===== src/rtl/lsu_pkg.sv =====
// Purpose : shared types, widths and byte-mask helpers for the LSU memory master.
// Latency : n/a (types and pure functions only).
// Backpres: n/a.
package lsu_pkg;

  localparam int LSU_ADDR_W = 64;
  localparam int LSU_DATA_W = 64;

  typedef enum logic [1:0] {
    SZ_B = 2'd0,
    SZ_H = 2'd1,
    SZ_W = 2'd2,
    SZ_D = 2'd3
  } size_t;

  typedef enum logic [1:0] {
    IDLE = 2'd0,
    REQ  = 2'd1,
    WAIT = 2'd2,
    RESP = 2'd3
  } state_t;

  // Byte-lane mask of an access of the given size, starting at lane 0.
  function automatic logic [7:0] base_mask(size_t sz);
    case (sz)
      SZ_B:    return 8'h01;
      SZ_H:    return 8'h03;
      SZ_W:    return 8'h0F;
      default: return 8'hFF;
    endcase
  endfunction

  // Natural alignment: the offset's low size bits must all be zero.
  function automatic logic is_aligned(logic [2:0] off, size_t sz);
    case (sz)
      SZ_B:    return 1'b1;
      SZ_H:    return off[0] == 1'b0;
      SZ_W:    return off[1:0] == 2'b00;
      default: return off == 3'b000;
    endcase
  endfunction

endpackage


===== src/rtl/lsu_mem_master_if.sv =====
// Purpose : bundles the EX request, memory port and WB completion signals.
// Ports   : master = LSU view (drives req_ready, mem_*, resp_*); slave = EX/memory/WB view.
// Backpres: req_valid/req_ready, mem_ce/mem_ready, resp_valid/resp_ready handshakes.
interface lsu_mem_master_if;
  import lsu_pkg::*;

  logic                  req_valid;
  logic                  req_ready;
  logic                  req_we;
  logic [1:0]            req_size;
  logic                  req_unsigned;
  logic [LSU_ADDR_W-1:0] req_addr;
  logic [LSU_DATA_W-1:0] req_wdata;

  logic                  mem_ce;
  logic                  mem_we;
  logic [LSU_ADDR_W-1:0] mem_addr;
  logic [LSU_DATA_W-1:0] mem_wdata;
  logic [7:0]            mem_wmask;
  logic                  mem_ready;
  logic                  mem_rvalid;
  logic [LSU_DATA_W-1:0] mem_rdata;

  logic                  resp_valid;
  logic                  resp_ready;
  logic [LSU_DATA_W-1:0] resp_rdata;
  logic                  resp_err;

  modport master (
    input  req_valid, req_we, req_size, req_unsigned, req_addr, req_wdata,
    input  mem_ready, mem_rvalid, mem_rdata, resp_ready,
    output req_ready, mem_ce, mem_we, mem_addr, mem_wdata, mem_wmask,
    output resp_valid, resp_rdata, resp_err
  );

  modport slave (
    output req_valid, req_we, req_size, req_unsigned, req_addr, req_wdata,
    output mem_ready, mem_rvalid, mem_rdata, resp_ready,
    input  req_ready, mem_ce, mem_we, mem_addr, mem_wdata, mem_wmask,
    input  resp_valid, resp_rdata, resp_err
  );

endinterface


===== src/rtl/lsu_load_align.sv =====
// Purpose : shift the addressed bytes of a read doubleword down and sign/zero-extend them.
// Ports   : i_rdata/i_off/i_size/i_unsigned in, o_data out. Latency 0 (combinational).
// Backpres: none.
module lsu_load_align
  import lsu_pkg::*;
(
  input  logic [63:0] i_rdata,
  input  logic [2:0]  i_off,
  input  size_t       i_size,
  input  logic        i_unsigned,
  output logic [63:0] o_data
);

  logic [63:0] w_raw;

  assign w_raw = i_rdata >> {i_off, 3'b000};

  // Doubleword loads have nothing to extend, so i_unsigned is irrelevant there.
  always_comb begin
    o_data = w_raw;
    case (i_size)
      SZ_B:    o_data = {{56{~i_unsigned & w_raw[7]}},  w_raw[7:0]};
      SZ_H:    o_data = {{48{~i_unsigned & w_raw[15]}}, w_raw[15:0]};
      SZ_W:    o_data = {{32{~i_unsigned & w_raw[31]}}, w_raw[31:0]};
      default: o_data = w_raw;
    endcase
  end

endmodule


===== src/rtl/lsu_mem_master.sv =====
// Purpose : single-outstanding load/store initiator from EX to the 64-bit memory port.
// Ports   : clk, reset (sync, active-high), bus (master modport). Latency: accept->resp_valid 2 cycles min, 1 for faults.
// Backpres: mem_ce held until mem_ready; resp held until resp_ready; req_ready only in IDLE.
module lsu_mem_master
  import lsu_pkg::*;
#(
  parameter int ADDR_W = LSU_ADDR_W,
  parameter int DATA_W = LSU_DATA_W
) (
  input  logic               clk,
  input  logic               reset,
  lsu_mem_master_if.master   bus
);

  state_t              r_state;
  logic                r_we;
  size_t               r_size;
  logic                r_unsigned;
  logic [2:0]          r_off;

  logic                r_req_ready;
  logic                r_mem_ce;
  logic                r_mem_we;
  logic [ADDR_W-1:0]   r_mem_addr;
  logic [DATA_W-1:0]   r_mem_wdata;
  logic [7:0]          r_mem_wmask;
  logic                r_resp_valid;
  logic [DATA_W-1:0]   r_resp_rdata;
  logic                r_resp_err;

  size_t               w_size;
  logic [2:0]          w_off;
  logic [63:0]         w_load_data;
  logic [DATA_W-1:0]   w_capture;

  assign w_size = size_t'(bus.req_size);
  assign w_off  = bus.req_addr[2:0];

  lsu_load_align u_load_align (
    .i_rdata    (bus.mem_rdata),
    .i_off      (r_off),
    .i_size     (r_size),
    .i_unsigned (r_unsigned),
    .o_data     (w_load_data)
  );

  // Stores complete with zero data; loads return the aligned, extended value.
  assign w_capture = r_we ? '0 : w_load_data;

  always_ff @(posedge clk) begin
    if (reset) begin
      r_state      <= IDLE;
      r_we         <= 1'b0;
      r_size       <= SZ_B;
      r_unsigned   <= 1'b0;
      r_off        <= 3'd0;
      r_req_ready  <= 1'b1;
      r_mem_ce     <= 1'b0;
      r_mem_we     <= 1'b0;
      r_mem_addr   <= '0;
      r_mem_wdata  <= '0;
      r_mem_wmask  <= 8'h00;
      r_resp_valid <= 1'b0;
      r_resp_rdata <= '0;
      r_resp_err   <= 1'b0;
    end else begin
      case (r_state)
        IDLE: begin
          if (bus.req_valid) begin
            r_we        <= bus.req_we;
            r_size      <= w_size;
            r_unsigned  <= bus.req_unsigned;
            r_off       <= w_off;
            r_req_ready <= 1'b0;
            if (is_aligned(w_off, w_size)) begin
              r_state     <= REQ;
              r_mem_ce    <= 1'b1;
              r_mem_we    <= bus.req_we;
              r_mem_addr  <= {bus.req_addr[ADDR_W-1:3], 3'b000};
              r_mem_wdata <= bus.req_wdata << {w_off, 3'b000};
              r_mem_wmask <= base_mask(w_size) << w_off;
            end else begin
              // Misaligned: fault straight away, memory is never touched.
              r_state      <= RESP;
              r_resp_valid <= 1'b1;
              r_resp_err   <= 1'b1;
              r_resp_rdata <= '0;
            end
          end
        end
        REQ: begin
          if (bus.mem_ready) begin
            r_mem_ce <= 1'b0;
            r_mem_we <= 1'b0;
            // Zero-wait memories may answer in the same cycle they accept.
            if (bus.mem_rvalid) begin
              r_state      <= RESP;
              r_resp_valid <= 1'b1;
              r_resp_err   <= 1'b0;
              r_resp_rdata <= w_capture;
            end else begin
              r_state <= WAIT;
            end
          end
        end
        WAIT: begin
          if (bus.mem_rvalid) begin
            r_state      <= RESP;
            r_resp_valid <= 1'b1;
            r_resp_err   <= 1'b0;
            r_resp_rdata <= w_capture;
          end
        end
        RESP: begin
          if (bus.resp_ready) begin
            r_state      <= IDLE;
            r_resp_valid <= 1'b0;
            r_resp_err   <= 1'b0;
            r_resp_rdata <= '0;
            r_req_ready  <= 1'b1;
          end
        end
        default: r_state <= IDLE;
      endcase
    end
  end

  assign bus.req_ready  = r_req_ready;
  assign bus.mem_ce     = r_mem_ce;
  assign bus.mem_we     = r_mem_we;
  assign bus.mem_addr   = r_mem_addr;
  assign bus.mem_wdata  = r_mem_wdata;
  assign bus.mem_wmask  = r_mem_wmask;
  assign bus.resp_valid = r_resp_valid;
  assign bus.resp_rdata = r_resp_rdata;
  assign bus.resp_err   = r_resp_err;

endmodule


===== src/flat_wrapper.sv =====
// flat-port wrapper written by rule: the top's interface ports become plain ports
module lsu_mem_master_flat import lsu_pkg::*;
#(
  parameter int ADDR_W = LSU_ADDR_W,
  parameter int DATA_W = LSU_DATA_W
)
  (clk, reset, bus_req_valid, bus_req_we, bus_req_size, bus_req_unsigned, bus_req_addr, bus_req_wdata, bus_mem_ready, bus_mem_rvalid, bus_mem_rdata, bus_resp_ready, bus_req_ready, bus_mem_ce, bus_mem_we, bus_mem_addr, bus_mem_wdata, bus_mem_wmask, bus_resp_valid, bus_resp_rdata, bus_resp_err);
  lsu_mem_master_if bus_i ();
  input  logic clk;
  input  logic reset;
  input wire logic [$bits(bus_i.req_valid)-1:0] bus_req_valid;
  input wire logic [$bits(bus_i.req_we)-1:0] bus_req_we;
  input wire logic [$bits(bus_i.req_size)-1:0] bus_req_size;
  input wire logic [$bits(bus_i.req_unsigned)-1:0] bus_req_unsigned;
  input wire logic [$bits(bus_i.req_addr)-1:0] bus_req_addr;
  input wire logic [$bits(bus_i.req_wdata)-1:0] bus_req_wdata;
  input wire logic [$bits(bus_i.mem_ready)-1:0] bus_mem_ready;
  input wire logic [$bits(bus_i.mem_rvalid)-1:0] bus_mem_rvalid;
  input wire logic [$bits(bus_i.mem_rdata)-1:0] bus_mem_rdata;
  input wire logic [$bits(bus_i.resp_ready)-1:0] bus_resp_ready;
  output wire logic [$bits(bus_i.req_ready)-1:0] bus_req_ready;
  output wire logic [$bits(bus_i.mem_ce)-1:0] bus_mem_ce;
  output wire logic [$bits(bus_i.mem_we)-1:0] bus_mem_we;
  output wire logic [$bits(bus_i.mem_addr)-1:0] bus_mem_addr;
  output wire logic [$bits(bus_i.mem_wdata)-1:0] bus_mem_wdata;
  output wire logic [$bits(bus_i.mem_wmask)-1:0] bus_mem_wmask;
  output wire logic [$bits(bus_i.resp_valid)-1:0] bus_resp_valid;
  output wire logic [$bits(bus_i.resp_rdata)-1:0] bus_resp_rdata;
  output wire logic [$bits(bus_i.resp_err)-1:0] bus_resp_err;
  assign bus_i.req_valid = bus_req_valid;
  assign bus_i.req_we = bus_req_we;
  assign bus_i.req_size = bus_req_size;
  assign bus_i.req_unsigned = bus_req_unsigned;
  assign bus_i.req_addr = bus_req_addr;
  assign bus_i.req_wdata = bus_req_wdata;
  assign bus_i.mem_ready = bus_mem_ready;
  assign bus_i.mem_rvalid = bus_mem_rvalid;
  assign bus_i.mem_rdata = bus_mem_rdata;
  assign bus_i.resp_ready = bus_resp_ready;
  assign bus_req_ready = bus_i.req_ready;
  assign bus_mem_ce = bus_i.mem_ce;
  assign bus_mem_we = bus_i.mem_we;
  assign bus_mem_addr = bus_i.mem_addr;
  assign bus_mem_wdata = bus_i.mem_wdata;
  assign bus_mem_wmask = bus_i.mem_wmask;
  assign bus_resp_valid = bus_i.resp_valid;
  assign bus_resp_rdata = bus_i.resp_rdata;
  assign bus_resp_err = bus_i.resp_err;
  lsu_mem_master #(.ADDR_W(ADDR_W), .DATA_W(DATA_W)) u_core (.clk(clk), .reset(reset), .bus(bus_i));
endmodule

===== config.mk =====
export PLATFORM = asap7
export DESIGN_NAME = lsu_mem_master_flat
export DESIGN_NICKNAME = d
export VERILOG_FILES = /design/src/rtl/lsu_pkg.sv /design/src/rtl/lsu_mem_master_if.sv /design/src/rtl/lsu_load_align.sv /design/src/rtl/lsu_mem_master.sv /design/src/flat_wrapper.sv
export SDC_FILE = /design/constraint.sdc
export NUM_CORES = 1
export LEC_CHECK = 0
export ABC_AREA = 1
export BUFFER_PORTS_ARGS = -buffer_cell BUFx3_ASAP7_75t_R
export CELL_PAD_IN_SITES_DETAIL_PLACEMENT = 1
export CELL_PAD_IN_SITES_GLOBAL_PLACEMENT = 2
export CORE_ASPECT_RATIO = 2
export CORE_UTILIZATION = 31
export CORNER = TC
export CTS_BUF_LIST = BUFx4_ASAP7_75t_R BUFx8_ASAP7_75t_R
export DETAILED_ROUTE_END_ITERATION = 7
export PLACE_DENSITY_LB_ADDON = 0.1
export SLEW_MARGIN = 10
export SYNTH_ARGS = -nofsm -noshare
export SYNTH_HDL_FRONTEND = slang
export SYNTH_HIERARCHICAL = 1
export SYNTH_MINIMUM_KEEP_SIZE = 0
export SYNTH_SLANG_ARGS = --single-unit

===== constraint.sdc =====
# times in ps, capacitances in fF
create_clock -name clk -period 306 [get_ports clk]
set_input_delay 30.6 -clock clk [delete_from_list [all_inputs] [get_ports clk]]
set_output_delay 30.6 -clock clk [all_outputs]
set_load 2 [all_outputs]

## Word level (Yosys, flattened, before mapping)

Cells that the tools add are included.
Widths: inputs -> output; s select.

- Logic and storage cells: 91
- Output and inout port bits: 205
- Register bits: 211
- Input bits: 202

- Equal/unequal tests: 13
- Reduce and logical (&&, ||, !) cells: 13
- Shifts and indexed selects: 3
- Bitwise gates (word level): 5
- Multiplexer cells: 43

Operator list:

| kind | number |
|---|---|
| $mux 64 | 6 |
| $pmux 64 s4 | 1 |
| $pmux 64 s3 | 1 |
| $shl 64x6->64 | 1 |
| $shr 64x6->64 | 1 |
| $mux 8 | 4 |
| $pmux 8 s3 | 1 |
| $mux 1 | 18 |
| $reduce_and 4->1 | 3 |
| $mux 2 | 5 |
| $ne 2x2->1 const B | 5 |
| $eq 2x2->1 const B | 4 |
| $logic_not 2->1 | 4 |
| $pmux 1 s4 | 2 |
| $pmux 2 s4 | 1 |
| $shl 8x3->8 | 1 |
| $eq 2x1->1 const B | 3 |
| $pmux 1 s2 | 3 |
| $reduce_and 3->1 | 2 |
| $reduce_bool 2->1 | 2 |
| $and 1x1->1 | 3 |
| $logic_not 3->1 | 1 |
| $pmux 1 s3 | 1 |
| $ne 2x1->1 const B | 1 |
| 2 further kinds | 3 |

## Depth between registers and ports, before layout

Gate-level depths: netlist of the first run.

- Depth in word-level cells: 10
- Depth in mapped cells: 16
- Depth with buffers taken out: 12

## Hierarchy

Netlist of the first run, hierarchy kept.

Modules (own cells, without submodules):

| module | cells an instance | sequential area each (sq um) | area each (sq um) | instances |
|---|---|---|---|---|
| lsu_mem_master | 1578 | 61.528 | 184.904 | 1 |
| lsu_load_align | 443 | 0.000 | 45.008 | 1 |

## Worst setup path before layout of the first run

Ideal clock, no wire load.

- Path type: register to register
- Start point: register u_core.r_size[1]
- End point: register u_core.r_resp_rdata[33], in the netlist u_core/bus.resp_rdata[33]
- Data arrival time: 317.4 ps
- Stages on the path, launching flop included: 12
- Required time: 284.5 ps
- Library setup time: 21.5 ps
- Path slack: -32.9 ps
- Buffers on the path: 1
- Period minus slack after synthesis: 338.9 ps
- Path through: DFFHQNx1 -> INVx1 -> INVx1 -> OR3x1 -> INVx2 -> BUFx2 -> OAI21x1 -> NAND3x2 -> INVx1 -> NOR2x1 -> NAND3x1 -> AOI21x1

- Longest elaborated chain between the ends: 6
- Elaborated cells on any way between the ends: 8
- Classes of those cells: eq/ne (2); mux (5); reduce/logical (1)

Ends and longest elaborated chain:

| what | RTL line | text |
|---|---|---|
| start: declaration | lsu_mem_master.sv:17 | `size_t r_size;` |
| start signal: assignment | lsu_mem_master.sv:71 | `r_size <= w_size;` |
| $eq 2x2->1, or another cell as far along | lsu_load_align.sv:21 | `case (i_size)` |
| $pmux 64 s3 * | lsu_load_align.sv:21 |  |
| named net u_core.w_load_data[33] | lsu_mem_master.sv:33 | `logic [63:0] w_load_data;` |
| $mux 64 * | lsu_mem_master.sv:48 | `assign w_capture = r_we ? '0 : w_load_data;` |
| $mux 64 * | lsu_mem_master.sv:96, lsu_mem_master.sv:107 |  |
| $mux 64 | lsu_mem_master.sv:92 | `if (bus.mem_ready) begin` |
| $pmux 64 s4 * | lsu_mem_master.sv:67 | `case (r_state)` |
| end signal: assignment | lsu_mem_master.sv:100 | `r_resp_rdata <= w_capture;` |
| end signal: assignment | lsu_mem_master.sv:111 | `r_resp_rdata <= w_capture;` |
| end: declaration | lsu_mem_master.sv:28 | `logic [DATA_W-1:0] r_resp_rdata;` |

The timed path passes the listed nets; every way through them passes the cells marked *. The select of a mux whose other input is x is not followed.
A chain may end at the register's enable or synchronous reset.

## Worst setup path in the final report of the first run

- Start point: register u_core.r_off[0]
- End point: register u_core.r_resp_rdata[59], in the netlist u_core/bus.resp_rdata[59]

- Longest elaborated chain between the ends: 7
- Elaborated cells on any way between the ends: 9
- Classes of those cells: shift (1); mux (5); bitwise (3)

Ends and longest elaborated chain:

| what | RTL line | text |
|---|---|---|
| start: declaration | lsu_mem_master.sv:19 | `logic [2:0] r_off;` |
| start signal: assignment | lsu_mem_master.sv:73 | `r_off <= w_off;` |
| $shr 64x6->64 * | lsu_load_align.sv:16 | `assign w_raw = i_rdata >> {i_off, 3'b000};` |
| $and 1x1->1 (on tied branches) | lsu_load_align.sv:24, lsu_load_align.sv:22, lsu_load_align.sv:23 |  |
| $pmux 64 s3 * | lsu_load_align.sv:21 |  |
| named net u_core.w_load_data[59] | lsu_mem_master.sv:33 |  |
| $mux 64 * | lsu_mem_master.sv:48 |  |
| $mux 64 * | lsu_mem_master.sv:96, lsu_mem_master.sv:107 |  |
| $mux 64 | lsu_mem_master.sv:92 |  |
| $pmux 64 s4 * | lsu_mem_master.sv:67 |  |

Marked as above.

==> results of run 1 <==
## cell families after synthesis
group	synth area share, %
buf+inv	15.0
other cells	0.0190
compound gates	34.0
flops	26.8
simple gates	24.3
## layer usage
| layer | vias to the layer above | global-route usage [%] | part of all wire, % |
|---|---|---|---|
| M7 | - | 0 | 0 |
| M4 | 242 | 3.40 | 6.5 |
| M2 | 10608 | 20.0 | 32 |
| M5 | 2 | 4.76 | 6.3 |
| M3 | 819 | 27.2 | 55 |
| M1 | 7899 | - | - |
| M6 | 0 | 0 | 0.012 |
## worst min-delay path: cells and delay by family
family | cells | cell delay, ps
compound gates | 3 | 59
buf+inv | 1 | 15
## timing repair
item                                    4_1_cts  5_1_grt
gates resized for setup                      35       28
hold buffers                                285        0
cloned                                        5        3
pin swaps                                    19       21
endpoints found under the setup margin       63      141
setup buffers                                10       10
endpoints found under the hold margin       120        0
## power by group through the flow
| stage | combinational, mW | sequential, mW | clock [mW] |
|---|---|---|---|
| after CTS | 1.72 | 1.00 | 0.729 |
| after floorplan | 1.23 | 1.02 | 0 |
| after global routing | 1.82 | 1.00 | 0.754 |
| after detailed placement | 1.61 | 1.03 | 0 |
| after global placement | 1.60 | 1.03 | 0 |
| final | 1.74 | 1.00 | 0.711 |
## layout by cell type (no fill, tap or decap), drive strengths merged, types with 2 or more instances in the layout
cell type	instances
BUF	892
NOR2	126
OA211	17
NAND2	101
AOI21	205
AOI211	2
OR3	20
AND2	109
AOI221	16
OR2	34
DFFHQN	211
INV	394
NAND3	100
OAI21	159
AND3	43
TIELO	3
AOI22	14
AO21	249
OA21	58
## flip-flops by register name, indices dropped and copies added, names as in the netlist
signal and count:
u_core/bus.mem_wmask 8, u_core/bus.mem_wdata 64, u_core/r_state 2, u_core/r_off 3, u_core/bus.mem_ce 1, u_core/bus.resp_valid 1
u_core/bus.req_ready 1, u_core/bus.resp_err 1, u_core/r_unsigned 1, u_core/r_we 1, u_core/r_size 2, u_core/bus.resp_rdata 64
u_core/bus.mem_we 1, u_core/bus.mem_addr 61
## stage by stage
step           cells  utilization (%)  hold WS [ps]  cell area (µm²)
4_1_cts         3027             41.0       0.00357              302
2_1_floorplan   2023                -          35.2              230
6_report        3040             41.5          4.50              306
3_3_place_gp    2683             36.9          51.7              272
5_1_grt         3040             41.5         0.147              306
3_5_place_dp    2683             36.9          52.2              272
## area by class of cell
type | instances | area (µm²) | share of cell area, %
Clock buffer | 39 | 6.24 | 2.04
Clock inverter | 5 | 0.350 | 0.115
Inverter | 387 | 17.5 | 5.73
Multi-Input combinational cell | 1256 | 135 | 44.3
Sequential cell | 211 | 61.5 | 20.1
Tap cell | 284 | 8.28 | 2.71
Tie cell | 3 | 0.131 | 0.0429
Timing Repair Buffer | 853 | 76.1 | 24.9
Timing Repair inverter | 2 | 0.146 | 0.0477
## final timing paths
check                                            from                        end  cells past startpoint
worst min register to register  u_core/bus.resp_valid      u_core/bus.resp_valid                      1
worst max register to register        u_core/r_off[0]  u_core/bus.resp_rdata[59]                     13
worst max-delay path                  u_core/r_off[0]  u_core/bus.resp_rdata[59]                     13
worst min-delay path                bus_req_wdata[46]   u_core/bus.mem_wdata[62]                      4
==> run summary, run 1 <==
Fin. max-slew vios: 0
Fin crit share: 111%
Post-synth top cells: 380 x INVx1, 249 x AO21x1, 211 x DFFHQNx1, 205 x AOI21x1, 159 x OAI21x1
Sw frac: 39.5%
Min-delay worst type: in -> reg
Routed len/inst: 2.76 µm
Power Dens Cells: 11,300 mW/mm²
GRT Overall Usage: 11.5%
IO Pins: 407
Fill cells: 5,033
TritonCTS Sinks: 211
Router iterations before antenna repair: 3
Cell Int Power: 2.09 mW
WP data required: 377 ps
TritonCTS Buffers: 26
Max-cap viol count: 0
Count leader, synth: INVx1
Ranking of synthesized cells by area: DFFHQNx1 27%, AOI21x1 10%, AO21x1 9.5%
Clk network pwr share: 20.6%
Post-layout min period: 340 ps
Routed wl M4: 548 µm
Mapped Cells: 2,021
Clock Latency Late Sink: 89 ps
H-Tree Level Count: 1
Final setup viols: 63
Area leader, netlist: DFFHQNx1
Vias in the first global route: 19,992
RSZ-0062 raised after global routing: true
Crit start category: flop
Post-DP HPWL: 6.57 mm
Largest net degree at the start of global routing: 71
Wire length on M3: 4.62 mm
CTS tree: done
Final Skew: 6.38 ps
Worst slew margin: 57.2%
Hold Vio Cnt, Final: 0
CTS clock-pin slew for the worst setup and hold paths: 16 ps
Gpl congestion: 0.571
CP endpoint kind: flop
Synthesis-to-layout area growth: 32.9%
Count of cell types in the netlist: 33
Failing checks: setup timing
Synth top area share: 26.8%
Number of synthesized register bits: 211
Fmax: 2940 MHz
Residual DRC: 0
First-pass GRT wire length: 12.2 mm
Mapped Avg Cell Area: 0.114 µm²
Num rows: 142
Async SR Flop Fraction: 0%
Combinational power share: 50.4%
Wire length on M2: 2.70 mm
CP max stage delay: 62 ps
Register area share after synthesis: 26.8%
Slowest cell on the critical path: DFFHQNx1
Power Total: 3.46 mW
VDD IR-drop max: 0.00368 V
Worst slack, placed: -43.6 ps
Core Region: 737 µm²
Cell Chain, Critical Path: INVx3 -> INVx5 -> BUFx6f -> AND3x1 -> OA21x2 -> NAND3x2 -> BUFx6f -> BUFx12f -> NAND3x2 -> INVx1 -> NOR2x1 -> NAND3x1 -> AOI21x1
Family with the most delay on the worst path: buffers and inverters
Setup slack, reg-to-reg: -34 ps
Seq pwr share: 29.0%
Setup TNS: -1587 ps
Lkg Pwr: 295 nW
Status: finished with violations
Top FF cell, synth: DFFHQNx1
# port buffers: 403
Vias: 19,570
WL final: 8.40 mm
Antenna cell count: 0
Final Net Count: 2,942
Clk buf depth: 3
Die ar.: 861 µm²
Die Y: 40.5 µm
Share of cells above drive strength 1: 43.1%
Grt ovf: 0
Critical Path AT: 411 ps
Vias/cell: 6.44
Synthesis Warnings: 34
Post-route worst setup slack: -34.4 ps
Post-Syn Area: 230 µm²
Crit path buf inv count: 6
Worst Path Max Fanout: 7
Initial core utilization: 31.2%
Post-route ant nets: 0
Setup CP Type: reg -> reg
Initial drt markers: 190
Worst-Margin Slew: 137 ps
CTS root buf: BUFx8
Die width: 21.3 µm
Switching power: 1.37 mW
Note: power is estimated with default switching activity, not from simulation.
==> run 2, diff against run 1 <==
ABC_AREA = 0   (was 1)
CORE_ASPECT_RATIO = not set   (was 2)
CORE_UTILIZATION = 30   (was 31)
==> run 2 against run 1 <==
Against the previous run: the run still ends with setup timing unresolved; fmax is 2.6% higher; core utilization is 1.8 points lower; largest power group unchanged; via count is 6.2% lower.
==> run summary, run 2 <==
Status: finished with violations (unchanged)
Failing checks: setup timing (unchanged)
Lkg Pwr: 273 nW (was 295 nW)
Die width: 28.0 µm (was 21.3 µm)
Routed wl M4: 467 µm (was 548 µm)
Final cell count without fillers: 2,573 (was 3,040)
Gpl congestion: 0.615 (was 0.571)
Worst Path Max Fanout: 16 (was 7)
Commonest cells after routing, fill and taps aside: 478 x BUFx3, 312 x INVx1, 210 x DFFHQNx1 (was 504 x BUFx3, 358 x INVx1, 285 x BUFx2)
Placed cell area: 244 µm² (was 272 µm²)
Ranking of synthesized cells by area: DFFHQNx1 30%, OA211x2 8.5%, INVx1 6.9% (was DFFHQNx1 27%, AOI21x1 10%, AO21x1 9.5%)
VDD IR-drop max: 0.00292 V (was 0.00368 V)
Grt ovf: 0 (unchanged)
Worst-Margin Slew: 155 ps (was 137 ps)
Share of cells above drive strength 1: 49.9% (was 43.1%)
Max-cap viol count: 0 (unchanged)
CTS clock-pin slew for the worst setup and hold paths: 14 ps (was 16 ps)
Crit start category: flop (unchanged)
IO Pins: 407 (unchanged)
Wire length on M3: 3.66 mm (was 4.62 mm)
CTS tree: done (unchanged)
Clk buf depth: 3 (unchanged)
Most common cell after layout, fill and taps aside: BUFx3 (unchanged)
Largest family of logic cells by synthesized area: compound AO/OA/AOI/OAI gates (unchanged)
Area of the multi-input gates: 114 µm² (was 135 µm²)
Residual DRC: 0 (unchanged)
Area leader, netlist: DFFHQNx1 (unchanged)
CP endpoint kind: flop (unchanged)
Placed Cells: 2,388 (was 2,683)
Final Net Count: 2,516 (was 2,942)
Post-layout min period: 332 ps (was 340 ps)
Fin crit share: 108% (was 111%)
Initial drt markers: 401 (was 190)
GRT Overall Usage: 11.0% (was 11.5%)
Antenna cell count: 0 (unchanged)
TritonCTS Buffers: 30 (was 26)
Synth top area share: 30.4% (was 26.8%)
Power Dens Cells: 12,600 mW/mm² (was 11,300 mW/mm²)
Register area share after synthesis: 30.4% (was 26.8%)
RSZ-0062 raised after global routing: true (unchanged)
Fill cells: 4,372 (was 5,033)
Mapped Cells: 1,798 (was 2,021)
Number of synthesized register bits: 211 (unchanged)
Vias in the first global route: 17,900 (was 19,992)
Final setup viols: 61 (was 63)
WL final: 7.38 mm (was 8.40 mm)
Num rows: 95 (was 142)
Clock Latency Late Sink: 89 ps (about the same)
Synthesis-to-layout area growth: 30.3% (was 32.9%)
Count leader, synth: INVx1 (unchanged)
Critical Path AT: 410 ps (was 411 ps)
Core Region: 665 µm² (was 737 µm²)
Setup CP Type: reg -> reg (unchanged)
Top FF cell, synth: DFFHQNx1 (unchanged)
Post-route ant nets: 0 (unchanged)
Count of cell types in the netlist: 36 (was 33)
Die ar.: 783 µm² (was 861 µm²)
Worst slew margin: 51.7% (was 57.2%)
Vias: 18,357 (was 19,570)
Largest net degree at the start of global routing: 64 (was 71)
H-Tree Level Count: 1 (unchanged)
Power Total: 3.33 mW (was 3.46 mW)
Async SR Flop Fraction: 0% (unchanged)
Sequential Area: 61.5 µm² (unchanged)
Final Skew: 8.59 ps (was 6.38 ps)
First-pass GRT wire length: 10.8 mm (was 12.2 mm)
Vias/cell: 7.13 (was 6.44)
Mapped Avg Cell Area: 0.113 µm² (was 0.114 µm²)
Fin. max-slew vios: 0 (unchanged)
Fmax: 3020 MHz (was 2940 MHz)
Wire length on M2: 2.84 mm (was 2.70 mm)
Min-delay worst type: in -> reg (unchanged)
Die Y: 28.0 µm (was 40.5 µm)
Post-route worst setup slack: -25.7 ps (was -34.4 ps)
Adder-cell share of the synthesized area: 0% (unchanged)
WP data required: 385 ps (was 377 ps)
TritonCTS Sinks: 211 (unchanged)
Hold Vio Cnt, Final: 0 (unchanged)
Synthesis Warnings: 34 (unchanged)
Post-route cell area: 264 µm² (was 306 µm²)
Layout Utilization: 39.7% (was 41.5%)
Post-DP HPWL: 5.50 mm (was 6.57 mm)
Post-synthesis simple-gate area fraction: 24.9% (was 24.3%)
Post-synthesis xor/xnor area fraction: 0.0792% (was 0%)
Post-Syn Area: 203 µm² (was 230 µm²)
Routed len/inst: 2.87 µm (was 2.76 µm)
Worst slack, placed: -27.9 ps (was -43.6 ps)
# port buffers: 403 (unchanged)
CTS root buf: BUFx8 (unchanged)
Post-synth top cells: 318 x INVx1, 211 x DFFHQNx1, 148 x OA211x2, 144 x OR3x1, 139 x AND2x2 (was 380 x INVx1, 249 x AO21x1, 211 x DFFHQNx1, 205 x AOI21x1, 159 x OAI21x1)
Compound-gate portion of the synthesized area: 30.8% (was 34.0%)
Router iterations before antenna repair: 5 (was 3)
Initial core utilization: 30.5% (was 31.2%)
## run 2: changes by cell type in the layout (fill, tap and decap cells not counted), moves of 26 or more
cell | previous run | this run
INVx1 | 358 | 312
OA211x2 | 17 | 148
BUFx2 | 285 | 115
OR2x2 | 34 | 69
AOI21x1 | 205 | 45
BUFx3 | 504 | 478
OR4x1 | 0 | 66
OR3x1 | 20 | 144
OAI21x1 | 159 | 67
NOR2x1 | 120 | 24
AND2x2 | 105 | 138
AO21x1 | 243 | 105
AOI211x1 | 2 | 38
NAND3x1 | 88 | 1
## run 2: final cells by class
cell class,instances,share of cell area (%)
timing repair inverter,2,0.0442
sequential,211,23.3
clock buffer,50,2.90
tap,238,2.63
clock inverter,3,0.0829
tie,3,0.0497
timing repair buffer,652,22.6
multi-input combinational,1094,43.0
inverter,320,5.39
## run 2: final timing paths
path / end / startpoint / depth (start not counted) / slack (ps)
worst max-delay path: u_core/bus.resp_rdata[45] / u_core/r_off[1] / 10 / -26
worst min-delay path: u_core/bus.mem_wdata[15] / bus_req_wdata[15] / 5 / 6
worst max register to register: u_core/bus.resp_rdata[45] / u_core/r_off[1] / 10 / -26
worst min register to register: u_core/bus.mem_wdata[58] / u_core/bus.mem_wdata[58] / 1 / 59
## run 2: power breakdown
group / internal (mW) / switching, mW / total [mW]
logic: 0.730 / 0.783 / 1.51
clock network: 0.473 / 0.325 / 0.798
registers: 0.977 / 0.0438 / 1.02
total: 2.18 / 1.15 / 3.33
## run 2: through the flow
stage / hold WS (ps) / TNS (ps)
2_1_floorplan: 39.2 / -392
3_3_place_gp: 58.3 / -1223
3_5_place_dp: 58.1 / -1551
4_1_cts: 0.141 / -938
5_1_grt: 0.202 / -1723
6_report: 5.59 / -1178
## run 2: metal layers
metal | global-route usage, % | vias to the layer above | share of wire [%]
M1 | - | 7082 | -
M2 | 23.3 | 10080 | 38
M6 | 0 | 0 | 0
M7 | 0 | - | 0
M4 | 3.04 | 329 | 6.3
M5 | 3.85 | 2 | 5.6
M3 | 23.2 | 864 | 50
## run 2: cells by family (layout without fill, tap and decap cells)
group / Yosys count / in the layout
simple gates: 561 / 561
compound gates: 532 / 532
flops: 211 / 211
xor+xnor: 1 / 1
buf+inv: 492 / 1027
other cells: 1 / 3
## run 2: what timing repair did
item,in CTS,in global routing
pin swaps,3,11
gates cloned,6,1
gates resized for setup,37,17
endpoints found under the setup margin,99,80
hold endpoints to repair,90,4
hold buffers,111,4
setup buffers,7,4
## run 2: critical path, cell delays in order (launching register included)
cell      delay (ps)
DFFHQNx1          68
INVx3             20
AND2x2            25
AO21x1            28
AO221x1           39
AO32x2            42
BUFx6f            26
OR3x1             31
INVx1              9
OR4x1             19
OAI21x1           12
==> run 3, diff against run 2 <==
CORE_ASPECT_RATIO = 0.6   (was not set)
==> run 3 against run 2 <==
Against the previous run: die area up 0.44%; critical endpoint is now u_core/bus.resp_rdata[43]; worst hold slack worse by 0.88 ps; critical path depth up 1; fmax down 1.2%; cell area up 0.78%; non-clock buffer count up 29; register-to-register slack worse by 4 ps; total power up 1.2%; combinational power up 3%; largest cell class unchanged; sequential share of layout area down 0.18 points; the flow still finishes with violations (setup timing).
==> run summary, run 3 (same netlist as run 2, synthesis figures left out) <==
Status: finished with violations (unchanged)
Failing checks: setup timing (unchanged)
Fill cells: 4,394 (was 4,372)
Worst slew margin: 40.8% (was 51.7%)
Min-delay worst type: in -> reg (unchanged)
Most common cell after layout, fill and taps aside: BUFx3 (unchanged)
Clk network pwr share: 23.4% (was 24.0%)
Largest net degree at the start of global routing: 71 (was 64)
Residual DRC: 0 (unchanged)
Sw frac: 35.0% (was 34.6%)
Hold path cells: 5 (unchanged)
Routed wl M4: 906 µm (was 467 µm)
CTS clock-pin slew for the worst setup and hold paths: 16 ps (was 14 ps)
Vias/cell: 7.41 (was 7.13)
Setup slack, reg-to-reg: -30 ps (was -26 ps)
Initial drt markers: 461 (was 401)
WP data required: 388 ps (was 385 ps)
Cell Int Power: 2.19 mW (was 2.18 mW)
Critical Path Source: u_core/r_off[1] (unchanged)
Die Y: 22.1 µm (was 28.0 µm)
Post-DP HPWL: 5.80 mm (was 5.50 mm)
Area of the multi-input gates: 113 µm² (was 114 µm²)
Post-route worst setup slack: -29.7 ps (was -25.7 ps)
Cell Chain, Critical Path: INVx3 -> BUFx3 -> AND2x2 -> AO21x1 -> OA22x2 -> AO32x2 -> BUFx6f -> OR3x1 -> INVx1 -> OR4x1 -> OAI21x1 (was INVx3 -> AND2x2 -> AO21x1 -> AO221x1 -> AO32x2 -> BUFx6f -> OR3x1 -> INVx1 -> OR4x1 -> OAI21x1)
TritonCTS Sinks: 211 (unchanged)
TritonCTS Buffers: 28 (was 30)
Vias: 18,854 (was 18,357)
Power Dens Cells: 12,700 mW/mm² (was 12,600 mW/mm²)
CTS tree: done (unchanged)
Grt ovf: 0 (unchanged)
Final Net Count: 2,542 (was 2,516)
Router iterations before antenna repair: 4 (was 5)
VDD IR-drop max: 0.00484 V (was 0.00292 V)
Clock Latency Late Sink: 86 ps (was 89 ps)
Post-route ant nets: 0 (unchanged)
Worst-Margin Slew: 189 ps (was 155 ps)
Setup CP Type: reg -> reg (unchanged)
Wire length on M3: 3.04 mm (was 3.66 mm)
Hold endpoint: u_core/bus.mem_wdata[30] (was u_core/bus.mem_wdata[15])
Power Total: 3.37 mW (was 3.33 mW)
Share of cells above drive strength 1: 50.1% (was 49.9%)
Crit start category: flop (unchanged)
Placed cell area: 244 µm² (about the same)
Fmax: 2980 MHz (was 3020 MHz)
Die ar.: 787 µm² (was 783 µm²)
First-pass GRT wire length: 11.0 mm (was 10.8 mm)
CP endpoint kind: flop (unchanged)
Die width: 35.5 µm (was 28.0 µm)
Initial core utilization: 30.3% (was 30.5%)
Clk buf depth: 3 (unchanged)
IO Pins: 407 (unchanged)
Critical Path AT: 418 ps (was 410 ps)
WL final: 7.79 mm (was 7.38 mm)
Commonest cells after routing, fill and taps aside: 491 x BUFx3, 312 x INVx1, 210 x DFFHQNx1 (was 478 x BUFx3, 312 x INVx1, 210 x DFFHQNx1)
Antenna cell count: 0 (unchanged)
Wire length on M2: 3.47 mm (was 2.84 mm)
Routed len/inst: 3.06 µm (was 2.87 µm)
Vias in the first global route: 17,474 (was 17,900)
Worst r2r src: u_core/r_off[1] (unchanged)
Lkg Pwr: 279 nW (was 273 nW)
Slowest cell on the critical path: DFFHQNx1 (unchanged)
RSZ-0062 raised after global routing: true (unchanged)
Combinational power share: 46.3% (was 45.4%)
Fin crit share: 110% (was 108%)
Fin. max-slew vios: 0 (unchanged)
Switching power: 1.18 mW (was 1.15 mW)
DR top layer: M5
Num rows: 74 (was 95)
FF-to-FF path depth: 11 (was 10)
Post-layout min period: 336 ps (was 332 ps)
H-Tree Level Count: 1 (unchanged)
CTS root buf: BUFx8 (unchanged)
Max-cap viol count: 0 (unchanged)
Setup TNS: -1506 ps (was -1178 ps)
Sequential Area: 61.5 µm² (unchanged)
Fin Hold WS: 4.71 ps (was 5.59 ps)
Core Region: 669 µm² (was 665 µm²)
HP Start: bus_req_wdata[14] (was bus_req_wdata[15])
# port buffers: 403 (unchanged)
Synthesis-to-layout area growth: 31.3% (was 30.3%)
RR Endpoint: u_core/bus.resp_rdata[43] (was u_core/bus.resp_rdata[45])
Gpl congestion: 0.601 (was 0.615)
Worst Path Max Fanout: 20 (was 16)
CP max stage delay: 64 ps (was 68 ps)
Post-route cell area: 266 µm² (was 264 µm²)
Final setup viols: 62 (was 61)
Hold Vio Cnt, Final: 0 (unchanged)
Final cell count without fillers: 2,545 (was 2,573)
Placed Cells: 2,340 (was 2,388)
Final Skew: 5.05 ps (was 8.59 ps)
Seq pwr share: 30.3% (was 30.6%)
GRT Overall Usage: 11.4% (was 11.0%)
[run 3: changes by cell type in the layout (fill, tap and decap cells not counted), moves of 2 or more]
cell / before / now
AO22x2: 6 / 0
BUFx3: 478 / 491
BUFx16f: 0 / 2
AO22x1: 20 / 26
INVx3: 4 / 2
BUFx6f: 48 / 42
BUFx8: 35 / 37
BUFx2: 115 / 130
BUFx24: 0 / 4
BUFx4: 15 / 10
[run 3: through the flow]
step           util [%]  setup slack [ps]
2_1_floorplan         -             -7.97
3_3_place_gp       36.5             -33.6
3_5_place_dp       36.5             -39.9
4_1_cts            39.2             -22.8
5_1_grt            39.8             -39.1
6_report           39.8             -29.7
[run 3: power groups by stage]
stage          clock network (mW)  registers [mW]  logic, mW
3_3_place_gp                    0            1.05       1.46
3_5_place_dp                    0            1.05       1.46
4_1_cts                     0.803            1.02       1.52
2_1_floorplan                   0            1.04       1.05
6_report                    0.789            1.02       1.56
5_1_grt                     0.835            1.02       1.63
[run 3: worst max path at each step]
stage,to,slack (ps),depth (start not counted)
floorplan,u_core/bus.resp_rdata[10],-8,12
global placement,u_core/bus.resp_rdata[18],-34,9
detailed placement,u_core/bus.resp_rdata[33],-40,10
CTS,u_core/bus.resp_rdata[46],-23,10
global route,u_core/bus.resp_rdata[16],-39,11
finish,u_core/bus.resp_rdata[43],-30,11
[run 3: timing repair]
| action | 4_1_cts | 5_1_grt |
|---|---|---|
| gates resized for setup | 16 | 29 |
| hold buffers | 124 | 6 |
| gates cloned | 2 | 6 |
| setup endpoints to repair | 63 | 141 |
| pin swaps | 0 | 19 |
| endpoints found under the hold margin | 90 | 6 |
| setup buffers | 6 | 13 |
[run 3: critical path, delay by kind of cell (launching register included)]
family	cells	cell delay (ps)
flip-flops	1	64
buffers and inverters	4	76
AO/OA/AOI/OAI	4	109
AND/OR/NAND/NOR	3	72
[run 3: layout make-up]
type,count,share of cell area [%]
Clock inverter,4,0.219
Inverter,320,5.35
Multi-Input combinational cell,1094,42.6
Sequential cell,211,23.1
Timing Repair inverter,1,0.0164
Timing Repair Buffer,681,23.8
Tap cell,186,2.04
Clock buffer,45,2.74
Tie cell,3,0.0493
[run 3: layer usage]
metal	vias up	track usage, %
M1	7132	-
M2	10266	28.7
M3	1115	19.0
M4	341	5.61
M5	0	2.65
M6	0	0
M7	-	0
